**src/rtl/fetch_unit.sv**
```systemverilog
// -----------------------------------------------------------------------------
// fetch_unit
// Instruction-fetch / program-counter stage of the multicycle MIPS core.
// Holds the PC and requests instructions over an imemREN/ihit handshake.
// It latches the fetched word and presents it to decode until the datapath
// reports completion via advance. It then loads the next PC, which is chosen
// from PCsrc (sequential, JR, J/JAL, BNE, BEQ).
//
// Ports
//   CLK, RST      core clock; synchronous active-high reset
//   ihit          icache: imemload valid for imemaddr this cycle
//   imemload      icache read data
//   imemREN       instruction read request (FETCH only)
//   imemaddr      instruction address, always equal to pc
//   instr         latched instruction for the control unit
//   instr_valid   instr is the instruction under execution (EXEC only)
//   pc, npc       current PC and pc+4 (JAL link value)
//   PCsrc         next-PC select from the control unit
//   addr          J/JAL target field
//   imm           branch offset
//   zero          ALU zero flag from the rs - rt compare
//   rdat1         rs value, used as the JR target
//   advance       current instruction has completed
//   halt          HALT decoded
//   halted        core stopped; sticky until reset
// -----------------------------------------------------------------------------
module fetch_unit #(
    parameter logic [31:0] PC_INIT = 32'h0000_0000
) (
    input  logic        CLK,
    input  logic        RST,
    input  logic        ihit,
    input  logic [31:0] imemload,
    output logic        imemREN,
    output logic [31:0] imemaddr,
    output logic [31:0] instr,
    output logic        instr_valid,
    output logic [31:0] pc,
    output logic [31:0] npc,
    input  logic [2:0]  PCsrc,
    input  logic [25:0] addr,
    input  logic [15:0] imm,
    input  logic        zero,
    input  logic [31:0] rdat1,
    input  logic        advance,
    input  logic        halt,
    output logic        halted
);

    localparam logic [1:0] FETCH  = 2'd0;
    localparam logic [1:0] EXEC   = 2'd1;
    localparam logic [1:0] HALTED = 2'd2;

    localparam logic [2:0] SRC_SEQ = 3'd0;
    localparam logic [2:0] SRC_JR  = 3'd2;
    localparam logic [2:0] SRC_J   = 3'd3;
    localparam logic [2:0] SRC_BNE = 3'd4;
    localparam logic [2:0] SRC_BEQ = 3'd5;

    // The reset PC is word aligned just like every other loaded PC.
    localparam logic [31:0] PC_RESET = {PC_INIT[31:2], 2'b00};

    logic [1:0]  state_r;
    logic [31:0] pc_r;
    logic [31:0] npc_r;
    logic [31:0] instr_r;
    logic        imem_ren_r;
    logic        instr_valid_r;
    logic        halted_r;

    logic [31:0] pc_plus4_s;
    logic [31:0] imm_sext_s;
    logic [31:0] branch_s;
    logic [31:0] target_s;
    logic [31:0] next_pc_s;

    // Next-PC selection; it is only sampled on the EXEC -> FETCH edge.
    always_comb begin
        pc_plus4_s = pc_r + 32'd4;
        imm_sext_s = {{16{imm[15]}}, imm};
        branch_s   = pc_plus4_s + {imm_sext_s[29:0], 2'b00};
        target_s   = pc_plus4_s;
        case (PCsrc)
            SRC_SEQ: target_s = pc_plus4_s;
            SRC_JR:  target_s = rdat1;
            SRC_J:   target_s = {pc_plus4_s[31:28], addr, 2'b00};
            SRC_BNE: target_s = zero ? pc_plus4_s : branch_s;
            SRC_BEQ: target_s = zero ? branch_s : pc_plus4_s;
            default: target_s = pc_plus4_s;
        endcase
        next_pc_s = {target_s[31:2], 2'b00};
    end

    // Fetch/execute/halt sequencing. The status flags are registered together
    // with the state, so no output has a combinational path from an input.
    // npc tracks pc + 4 as its own register.
    always_ff @(posedge CLK) begin
        if (RST) begin
            state_r       <= FETCH;
            pc_r          <= PC_RESET;
            npc_r         <= PC_RESET + 32'd4;
            instr_r       <= 32'd0;
            imem_ren_r    <= 1'b1;
            instr_valid_r <= 1'b0;
            halted_r      <= 1'b0;
        end else begin
            case (state_r)
                FETCH: begin
                    if (ihit) begin
                        instr_r       <= imemload;
                        state_r       <= EXEC;
                        imem_ren_r    <= 1'b0;
                        instr_valid_r <= 1'b1;
                    end else begin
                        state_r       <= FETCH;
                    end
                end
                EXEC: begin
                    // halt wins over a simultaneous advance; pc is kept.
                    if (halt) begin
                        state_r       <= HALTED;
                        instr_valid_r <= 1'b0;
                        halted_r      <= 1'b1;
                    end else if (advance) begin
                        pc_r          <= next_pc_s;
                        npc_r         <= next_pc_s + 32'd4;
                        state_r       <= FETCH;
                        imem_ren_r    <= 1'b1;
                        instr_valid_r <= 1'b0;
                    end else begin
                        state_r       <= EXEC;
                    end
                end
                HALTED: begin
                    state_r <= HALTED;
                end
                default: begin
                    // Unreachable encoding: re-fetch at the current PC.
                    state_r       <= FETCH;
                    imem_ren_r    <= 1'b1;
                    instr_valid_r <= 1'b0;
                    halted_r      <= 1'b0;
                end
            endcase
        end
    end

    assign imemREN     = imem_ren_r;
    assign imemaddr    = pc_r;
    assign pc          = pc_r;
    assign npc         = npc_r;
    assign instr       = instr_r;
    assign instr_valid = instr_valid_r;
    assign halted      = halted_r;

endmodule

```
**config.mk**
```make
export PLATFORM = asap7
export DESIGN_NAME = fetch_unit
export DESIGN_NICKNAME = d
export VERILOG_FILES = /design/src/rtl/fetch_unit.sv
export SDC_FILE = /design/constraint.sdc
export NUM_CORES = 1
export LEC_CHECK = 0
export BUFFER_PORTS_ARGS = -buffer_cell BUFx2_ASAP7_75t_R
export CAP_MARGIN = 20
export CORE_ASPECT_RATIO = 1.4
export CORE_MARGIN = 1
export CORE_UTILIZATION = 35
export CORNER = TC
export CTS_CLUSTER_SIZE = 8
export DETAILED_ROUTE_END_ITERATION = 16
export PLACE_DENSITY = 0.68
export SYNTH_ARGS = -nofsm -noshare
export SYNTH_HDL_FRONTEND = slang
export SYNTH_SLANG_ARGS = --single-unit
```
**constraint.sdc**
```tcl
# times in ps, capacitances in fF
create_clock -name CLK -period 750 [get_ports CLK]
set_input_delay 37.5 -clock CLK [delete_from_list [all_inputs] [get_ports CLK]]
set_output_delay 37.5 -clock CLK [all_outputs]
set_load 1 [all_outputs]
```
==> impl_metrics.ini, run 1 <==
[routing]
drt-wirelength-per-cell_um = 2.403
drtIter0Drc = 356
remaining_drcs = 0
drt_pre_antenna_iters = 4
drt_wl_total_mm = 3.682
avgViaCountPerCell = 7.548
detailroute.via_count = 11560
number_of_nets_still_failing_antenna_checks_after_routing = 0

[grt]
grt.overflow.total = 0
grt_max_degree = 80
grt_pass1_vias = 10760
grt_first_pass_wirelength_mm = 5.608
grt_util_all_layers_pct = 8.822

[timing]
timing.final.hold_violations = 0
final_period_minus_worst_setup_slack_ps = 701.4
maxSlewViolCount = 0
grt_setup_unrepaired = false
timing.final.crit_share_pct = 93.52
slew-limit-headroom_pct = 22.02
setup_total_negative_slack_ps = 0
finalWorstSetupSlack_ps = 48.59
timing.fmax_mhz = 1426
final_number_of_setup_violating_endpoints = 0
clock_skew_ps = 4.775
worst-slew-pin-transition_ps = 249.5

[clocking]
cts.hold.buffers_added = 0
clock_latency_ps = 57
numCtsBuffers = 9
tritoncts = done
cts_htree_levels = 3
clk_root_buffer_cell = BUFx8_ASAP7_75t_R
cts-resized-gates = 0
max-clock-path-buffers = 2
path_clk_slew_ps = 21
cts_setup_buffers = 0
clock-sinks = 97

[final_layout]
filler_cell_count = 2106
drive_gt1_share_pct = 46.76
most-common-layout-cells = 237 x BUFx2_ASAP7_75t_R, 124 x INVx1_ASAP7_75t_R, 100 x AO21x1_ASAP7_75t_R
area_overhead_of_the_layout_relative_to_synthesis_pct = 12.88
design.final.nets = 1468
layout.cells.most_common = BUFx2_ASAP7_75t_R
antenna_cells_inserted = 0

[synthesis]
yosys_warnings = 1
synth.yosys.seq_area_share_pct = 20.06
syn_inst = 1198
synthesis.area_per_instance_um2 = 0.1177
number_of_distinct_standard_cells_referenced_by_the_synthesized_netlist = 56
synthDominantAreaCellType = DFFHQNx1_ASAP7_75t_R
proportion_of_netlist_area_held_by_the_largest_area_contributor_pct = 20.06
synthesis_stage_register_bit_count = 97
post_synth_main_area_contributors = DFFHQNx1_ASAP7_75t_R 20%, XNOR2x2_ASAP7_75t_R 8.5%, OA211x2_ASAP7_75t_R 6.6%, AO21x1_ASAP7_75t_R 6.2%, BUFx2_ASAP7_75t_R 5.5%
netlist_area_um2 = 141.0
postSynth.asyncResetShare_pct = 0
dominantRegCellSynth = DFFHQNx1_ASAP7_75t_R

[place]
gp_congestion = 0.5812
dpl_worst_slack_ps = 52.91
detailedPlacementHpwl_mm = 2.922
io_buffer_count = 237

[die]
rows = 87
dieHeight_um = 25.75
design.core.area_um2 = 397.0
initial_utilization_pct = 35.52
io_pins = 246
overall_die_width_um = 18.96
fp.dieArea_um2 = 488.3

[critical_path]
reg2reg_depth = 15
critical_path.cell_chain = OR4x1, BUFx3, NOR3x2, OR3x1, AO22x1, AOI211x1, AOI211x1, AND3x1, OR3x1, AND3x1, AND5x2, AND4x1, AND3x4, AND5x1, AO21x2
critPathCaptureType = register
crit_cells = 15
critical_path_peak_fanout = 15
timing.setup.critical_path_class = reg -> reg
critical_path_slowest_stage_cell = DFFHQNx1_ASAP7_75t_R
worst_ep_required_time_ps = 794
max_stage_delay_ps = 80
crit_path_start_kind = register
family_of_cells_with_the_greatest_summed_delay_on_the_critical_path = simple AND/OR/NAND/NOR gates
timing.critical_path.buf_inv = 1
worst-endpoint-arrival_ps = 745

[power_and_ir_drop]
leakage_nw = 147.4
vdd.ir_drop.worst_uv = 1524
power.density_nw_per_um2 = 2881

[outcome]
run_status = finished, final reports clean

[hold_path]
hold-path-cell-count = 2
timing.hold.worst.class = in -> reg

[run]
number_of_violations_of_the_max_capacitance_limit = 0
area by class of cell:
type	instances	area [µm²]	share of cell area, %
Timing Repair Buffer	258	19.17	12.04
Multi-Input combinational cell	855	97.66	61.35
Tap cell	174	5.074	3.187
Inverter	126	5.540	3.481
Tie cell	6	0.2624	0.1649
Clock buffer	14	2.974	1.868
Sequential cell	97	28.29	17.77
Clock inverter	2	0.2187	0.1374
synthesized netlist by cell type (9+ instances only):
cell type / instances
NAND3x1_ASAP7_75t_R: 11
AND4x1_ASAP7_75t_R: 21
AOI21x1_ASAP7_75t_R: 25
AO32x1_ASAP7_75t_R: 15
OA21x2_ASAP7_75t_R: 35
AO222x2_ASAP7_75t_R: 16
OR4x1_ASAP7_75t_R: 17
NOR3x1_ASAP7_75t_R: 10
AO221x1_ASAP7_75t_R: 9
NOR2x1_ASAP7_75t_R: 44
XOR2x2_ASAP7_75t_R: 19
DFFHQNx1_ASAP7_75t_R: 97
OR2x2_ASAP7_75t_R: 24
BUFx2_ASAP7_75t_R: 106
XNOR2x2_ASAP7_75t_R: 75
NAND2x1_ASAP7_75t_R: 86
OR5x1_ASAP7_75t_R: 9
OA211x2_ASAP7_75t_R: 80
AND5x1_ASAP7_75t_R: 10
OAI21x1_ASAP7_75t_R: 26
AND3x1_ASAP7_75t_R: 37
INVx1_ASAP7_75t_R: 125
OR3x1_ASAP7_75t_R: 48
AO21x1_ASAP7_75t_R: 100
AND2x2_ASAP7_75t_R: 61
worst register-to-register path, stage delays in order, from the launching register on:
cell and delay [ps]:
DFFHQNx1_ASAP7_75t_R 80, OR4x1_ASAP7_75t_R 74, BUFx3_ASAP7_75t_R 47, NOR3x2_ASAP7_75t_R 44, OR3x1_ASAP7_75t_R 40, AO22x1_ASAP7_75t_R 31
AOI211x1_ASAP7_75t_R 13, AOI211x1_ASAP7_75t_R 52, AND3x1_ASAP7_75t_R 43, OR3x1_ASAP7_75t_R 31, AND3x1_ASAP7_75t_R 32, AND5x2_ASAP7_75t_R 45
AND4x1_ASAP7_75t_R 60, AND3x4_ASAP7_75t_R 40, AND5x1_ASAP7_75t_R 40, AO21x2_ASAP7_75t_R 18
report_power, final:
part	switching, mW	internal [mW]
Combinational	0.0741	0.0755
Clock	0.0573	0.0828
Sequential	0.00539	0.163
Total	0.137	0.322
kinds of logic (layout without fill, tap and decap cells):
kind of cell | count (synthesis) | count (layout) | share of synthesized area [%]
and+or+nand+nor | 393 | 393 | 27.02
AOI/OAI and AO/OA | 364 | 364 | 31.08
buffers and inverters | 245 | 400 | 10.66
xor gates and xnor gates | 97 | 97 | 11.06
DFF | 97 | 97 | 20.06
adders and majority gates | 1 | 1 | 0.09305
other | 1 | 6 | 0.03102
flip-flops by register name (all words and copies together) (netlist names):
name,count
imemREN,1
imemaddr,30
instr_valid,1
halted,1
npc,30
instr,32
state_r,2
routing by layer:
layer	GRT usage, %	vias to the layer above	part of all wire, %	wire (µm)
M7	0	-	0	0
M6	0	0	0	0
M5	2.488	0	3.7	137
M4	1.765	143	7.4	274
M3	19.74	588	53	1945
M2	18.35	6330	36	1325
M1	-	4503	-	-
metrics by stage:
step           util [%]  total power, mW  hold slack [ps]  instances  area, µm²
2_1_floorplan         -           0.2935            56.90       1203      141.2
5_1_grt           40.09           0.4717            8.425       1532      159.2
6_report          40.09           0.4586            12.02       1532      159.2
3_5_place_dp      39.29           0.3245            63.83       1516      156.0
3_3_place_gp      39.29           0.3233            62.76       1516      156.0
4_1_cts           40.09           0.4606            9.494       1532      159.2
worst paths after layout:
path                            slack [ps]          end   startpoint
worst max-delay path                    49      npc[31]  imemaddr[4]
worst min-delay path                    12     instr[7]  imemload[7]
worst min register to register          64  instr_valid  instr_valid
worst max register to register          49      npc[31]  imemaddr[4]
No activity file was read; power rests on OpenSTA's default activity.
==> run 2, diff against run 1 <==
- CTS_BUF_LIST: unset -> BUFx2_ASAP7_75t_R
==> run 2 against run 1 <==
  * Critical path type unchanged
  * Critical endpoint unchanged
  * Core utilization is 0.66 points higher
  * Cell count is 4.1% higher
  * First-iteration DRC count is 6.5% lower
  * Die area stayed put
  * Design area is 1.6% higher
  * Clock skew is 4.0 ps higher
  * Worst setup slack worse by 4.3 ps
  * Sequential cell count stayed put
  * Largest power group unchanged
  * Largest cell class unchanged
  * Critical path depth stayed put
  * Count of clock-buffer cells in the layout is 5 lower
  * Clock power is 49% lower
==> impl_metrics.ini, run 2 (synthesized netlist as in run 1, its figures left out) <==
[place]
placed_area_um2 = 156.0
detailedPlacementHpwl_mm = 2.922
cell_count_after_placement = 1516
io_buffer_count = 237
gp_congestion = 0.5812

[power_and_ir_drop]
power.density_nw_per_um2 = 2444
leakage_nw = 148.3
vdd.ir_drop.worst_uv = 843.6

[routing]
m4WireLength_um = 292
drtIter0Drc = 333
detailroute.via_count = 11900
drt_pre_antenna_iters = 4
drt-m2-wl_mm = 1.347
number_of_nets_still_failing_antenna_checks_after_routing = 0
avgViaCountPerCell = 7.460
drt_wl_total_mm = 3.758
dr_wl_m3_mm = 1.976
drt-wirelength-per-cell_um = 2.356
remaining_drcs = 0

[critical_path]
timing.setup.critical_path_class = reg -> reg
worstReg2RegStart = imemaddr[4]
critical_path_slowest_stage_cell = DFFHQNx1_ASAP7_75t_R
critical_path.cell_chain = OR4x1, BUFx3, NOR3x2, OR3x1, AO22x1, AOI211x1, AOI211x1, AND3x1, OR3x1, AND3x1, AND5x2, AND4x1, AND3x4, AND5x1, AO21x2
critical_path_peak_fanout = 15
worst-endpoint-arrival_ps = 767
r2r_slack_ps = 44
crit_path_start_kind = register
crit_path_start = imemaddr[4]
regToRegEndpoint = npc[31]
max_stage_delay_ps = 87
worst_ep_required_time_ps = 811
reg2reg_depth = 15
critPathCaptureType = register

[clocking]
clk_root_buffer_cell = BUFx2_ASAP7_75t_R
cts-resized-gates = 0
max-clock-path-buffers = 2
numCtsBuffers = 9
clock-sinks = 97
path_clk_slew_ps = 53
clock_latency_ps = 73
cts_htree_levels = 3
tritoncts = done

[timing]
timing.final.hold_violations = 0
maxSlewViolCount = 0
timing.fmax_mhz = 1417
slew-limit-headroom_pct = 21.86
clock_skew_ps = 8.734
timing.final.crit_share_pct = 94.10
grt_setup_unrepaired = false
worst-slew-pin-transition_ps = 250.0
final_number_of_setup_violating_endpoints = 0
setup_total_negative_slack_ps = 0
final_period_minus_worst_setup_slack_ps = 705.7

[grt]
grt.overflow.total = 0
grt_first_pass_wirelength_mm = 5.644
grt_util_all_layers_pct = 8.893
grt_max_degree = 80
grt_pass1_vias = 10920

[final_layout]
final_core_utilization_pct = 40.76
finished_cell_area_um2 = 161.8
antenna_cells_inserted = 0
instances_no_fill = 1595
layout.cells.most_common = BUFx2_ASAP7_75t_R
drive_gt1_share_pct = 49.12
area_overhead_of_the_layout_relative_to_synthesis_pct = 14.74
max_reg_flops = 32
design.final.nets = 1531
most-common-layout-cells = 309 x BUFx2_ASAP7_75t_R, 124 x INVx1_ASAP7_75t_R, 100 x AO21x1_ASAP7_75t_R

[die]
fp.dieArea_um2 = 488.3
rows = 87
initial_utilization_pct = 35.52
dieHeight_um = 25.75
design.core.area_um2 = 397.0
overall_die_width_um = 18.96
io_pins = 246

[outcome]
run_status = finished, final reports clean

[hold_path]
min_delay_worst_endpoint = state_r[1]
timing.hold.worst.class = in -> reg
hold-path-cell-count = 4
min-delay-start = halt

[run]
number_of_violations_of_the_max_capacitance_limit = 0
## run 2: worst max-delay path: cells and delay by family (launching register included)
kind	cells	cell delay, ps
buf+inv	1	44
compound gates	4	114
flops	1	87
simple gates	10	443
## run 2: repair_timing
| action | CTS | global route |
|---|---|---|
| hold buffers | 33 | 30 |
| setup buffers | 0 | 0 |
| endpoints found under the hold margin | 32 | 30 |
## run 2: worst max path at each step
stage	endpoint	slack, ps	cells past startpoint
floorplan	npc[31]	122	16
global placement	npc[31]	57	15
detailed placement	npc[31]	53	15
CTS	npc[31]	46	15
global route	npc[31]	23	15
finish	npc[31]	44	15
## run 2: cell type report
cell class / count / area [µm²]
Fill cell: 2068 / 235.2
Multi-Input combinational cell: 855 / 97.66
Sequential cell: 97 / 28.29
Timing Repair Buffer: 321 / 23.77
Inverter: 126 / 5.540
Tap cell: 174 / 5.074
Clock buffer: 9 / 0.6561
Clock inverter: 7 / 0.5686
Tie cell: 6 / 0.2624
## run 2: per-layer routing
| metal | part of all wire, % | track usage, % | vias to the layer above |
|---|---|---|---|
| M1 | - | - | 4629 |
| M4 | 7.8 | 1.941 | 146 |
| M2 | 36 | 18.42 | 6459 |
| M7 | 0 | 0 | - |
| M5 | 3.8 | 2.521 | 0 |
| M3 | 53 | 19.84 | 665 |
| M6 | 0 | 0 | 0 |
## run 2: stage by stage
| step | power [mW] | worst slack (ps) | hold WS (ps) |
|---|---|---|---|
| final | 0.3954 | 44.27 | 10.20 |
| after global routing | 0.4096 | 22.61 | 0.5046 |
| after CTS | 0.3942 | 45.54 | 0.1273 |
| after detailed placement | 0.3245 | 52.91 | 63.83 |
| after global placement | 0.3233 | 56.51 | 62.76 |
| after floorplan | 0.2935 | 122.4 | 56.90 |
## run 2: report_power, final
group / switching (mW) / total [mW] / internal, mW
logic: 0.0759 / 0.156 / 0.0797
clock network: 0.0556 / 0.0720 / 0.0165
registers: 0.00543 / 0.168 / 0.162
total: 0.137 / 0.395 / 0.258
==> run 3, diff against run 2 <==
- CORE_MARGIN: 1 -> 1.2
==> run 3 against run 2 <==
  * Count of clock-buffer cells in the layout grew 1
  * Sequential share of layout area grew 0.12 points
  * Fmax grew 0.40%
  * Die area grew 3.7%
  * Worst hold slack lost 0.56 ps
  * Design area shrank 0.68%
  * Register-to-register slack gained 3 ps
  * Via count shrank 1.4%
  * Non-clock buffer count shrank 13
  * Clock power shrank 3.3%
  * Combinational power is essentially flat
  * Sequential power is essentially flat
  * Critical path type unchanged
==> impl_metrics.ini, run 3 (synthesized netlist as in run 1, its figures left out) <==
[place]
cell_count_after_placement = 1516
placed_area_um2 = 155.9
io_buffer_count = 237
gp_congestion = 0.6049
detailedPlacementHpwl_mm = 2.927

[timing]
timing.fmax_mhz = 1423
grt_setup_unrepaired = false
slew-limit-headroom_pct = 21.73
final_period_minus_worst_setup_slack_ps = 702.9
fin_worst_hold_slack_ps = 9.647
maxSlewViolCount = 0
final_number_of_setup_violating_endpoints = 0
worst-slew-pin-transition_ps = 250.5
timing.final.crit_share_pct = 93.72
setup_total_negative_slack_ps = 0
timing.final.hold_violations = 0
clock_skew_ps = 8.598

[critical_path]
critical_path_peak_fanout = 15
reg2reg_depth = 15
critical_path.cell_chain = OR4x1, BUFx3, NOR3x2, OR3x1, AO22x1, AOI211x1, AOI211x1, AND3x1, OR3x1, AND3x1, AND5x2, AND4x1, AND3x4, AND5x1, AO21x2
worstReg2RegStart = imemaddr[4]
critPathCaptureType = register
r2r_slack_ps = 47
timing.critical_path.buf_inv = 1
critical_path_slowest_stage_cell = DFFHQNx1_ASAP7_75t_R
crit_cells = 15
worst-endpoint-arrival_ps = 765
timing.setup.critical_path_class = reg -> reg
max_stage_delay_ps = 86
regToRegEndpoint = npc[31]
worst_ep_required_time_ps = 812
family_of_cells_with_the_greatest_summed_delay_on_the_critical_path = simple AND/OR/NAND/NOR gates
crit_path_start_kind = register

[clocking]
clock-sinks = 97
cts_htree_levels = 3
path_clk_slew_ps = 45
clk_root_buffer_cell = BUFx2_ASAP7_75t_R
tritoncts = done
cts-resized-gates = 0
cts_setup_buffers = 0
max-clock-path-buffers = 2
clock_latency_ps = 72
numCtsBuffers = 9

[routing]
drt_wl_total_mm = 3.737
avgViaCountPerCell = 7.421
drtIter0Drc = 300
drt_pre_antenna_iters = 4
remaining_drcs = 0
number_of_nets_still_failing_antenna_checks_after_routing = 0
m4WireLength_um = 327
drt-wirelength-per-cell_um = 2.364
detailroute.via_count = 11730
drt-m2-wl_mm = 1.313
dr_wl_m3_mm = 1.924

[power_and_ir_drop]
total_power_consumption_of_the_routed_design_uw = 391.4
leakage_nw = 147.1
vdd.ir_drop.worst_uv = 883.5
power.density_nw_per_um2 = 2435

[final_layout]
layout.cells.most_common = BUFx2_ASAP7_75t_R
filler_cell_count = 1983
instances_no_fill = 1581
design.final.nets = 1518
finished_cell_area_um2 = 160.7
area_overhead_of_the_layout_relative_to_synthesis_pct = 13.97
antenna_cells_inserted = 0
max_reg_flops = 32
drive_gt1_share_pct = 48.61
most-common-layout-cells = 297 x BUFx2_ASAP7_75t_R, 124 x INVx1_ASAP7_75t_R, 100 x AO21x1_ASAP7_75t_R

[grt]
grt_max_degree = 80
grt_util_all_layers_pct = 8.485
grt_first_pass_wirelength_mm = 5.559
grt_pass1_vias = 10940
grt.overflow.total = 0

[hold_path]
min_delay_worst_endpoint = instr[5]
min-delay-start = imemload[5]
hold-path-cell-count = 3
timing.hold.worst.class = in -> reg

[die]
dieHeight_um = 26.15
rows = 87
fp.dieArea_um2 = 506.4
io_pins = 246
initial_utilization_pct = 35.52
design.core.area_um2 = 397.0
overall_die_width_um = 19.36

[run]
number_of_violations_of_the_max_capacitance_limit = 0

[outcome]
run_status = finished, final reports clean
run 3: changes by cell type in the layout (fill, tap and decap cells not counted):
cell	before	now
BUFx3_ASAP7_75t_R	20	21
INVx2_ASAP7_75t_R	5	3
BUFx2_ASAP7_75t_R	309	297
INVx6_ASAP7_75t_R	1	0
INVx4_ASAP7_75t_R	2	0
INVx5_ASAP7_75t_R	1	2
BUFx6f_ASAP7_75t_R	1	0
INVx3_ASAP7_75t_R	0	2
run 3: worst register-to-register path: stages, from the launching register on:
cell	delay, ps
DFFHQNx1_ASAP7_75t_R	86
OR4x1_ASAP7_75t_R	74
BUFx3_ASAP7_75t_R	47
NOR3x2_ASAP7_75t_R	45
OR3x1_ASAP7_75t_R	40
AO22x1_ASAP7_75t_R	31
AOI211x1_ASAP7_75t_R	13
AOI211x1_ASAP7_75t_R	52
AND3x1_ASAP7_75t_R	42
OR3x1_ASAP7_75t_R	30
AND3x1_ASAP7_75t_R	31
AND5x2_ASAP7_75t_R	45
AND4x1_ASAP7_75t_R	59
AND3x4_ASAP7_75t_R	39
AND5x1_ASAP7_75t_R	41
AO21x2_ASAP7_75t_R	19
run 3: layer usage:
layer	track usage, %	vias up	share of wire (%)
M5	2.354	0	4.6
M6	0	0	0
M4	2.199	157	8.8
M1	-	4602	-
M2	17.45	6322	35
M7	0	-	0
M3	18.83	651	51
run 3: through the flow:
| step | setup WS [ps] | utilization (%) |
|---|---|---|
| finish | 47.06 | 40.48 |
| floorplan | 122.4 | - |
| detailed placement | 54.07 | 39.28 |
| global placement | 57.14 | 39.28 |
| global route | 24.96 | 40.48 |
| CTS | 50.67 | 40.15 |
run 3: worst max path at each step:
stage | endpoint | from | slack [ps]
final | npc[31] | imemaddr[4] | 47
after global routing | npc[31] | imemaddr[4] | 25
after CTS | npc[31] | imemaddr[4] | 51
after detailed placement | npc[31] | imemaddr[4] | 54
after global placement | npc[31] | imemaddr[4] | 57
after floorplan | npc[31] | imemaddr[2] | 122
run 3: power by group:
| group | total, mW | internal [mW] | switching (mW) |
|---|---|---|---|
| Combinational | 0.154 | 0.0787 | 0.0753 |
| Sequential | 0.168 | 0.162 | 0.00538 |
| Clock | 0.0696 | 0.0167 | 0.0529 |
| Total | 0.391 | 0.258 | 0.134 |
run 3: area by class of cell:
cell class	instances	area, µm²	area share (%)
Multi-Input combinational cell	855	97.66	60.76
Sequential cell	97	28.29	17.60
Timing Repair Buffer	308	22.76	14.16
Inverter	126	5.540	3.447
Tap cell	174	5.074	3.157
Clock buffer	10	0.7290	0.4536
Clock inverter	5	0.4082	0.2540
Tie cell	6	0.2624	0.1633
run 3: repair_timing:
action / in CTS / in global routing
hold buffers: 32 / 18
endpoints found under the setup margin: 0 / 0
hold endpoints to repair: 32 / 18
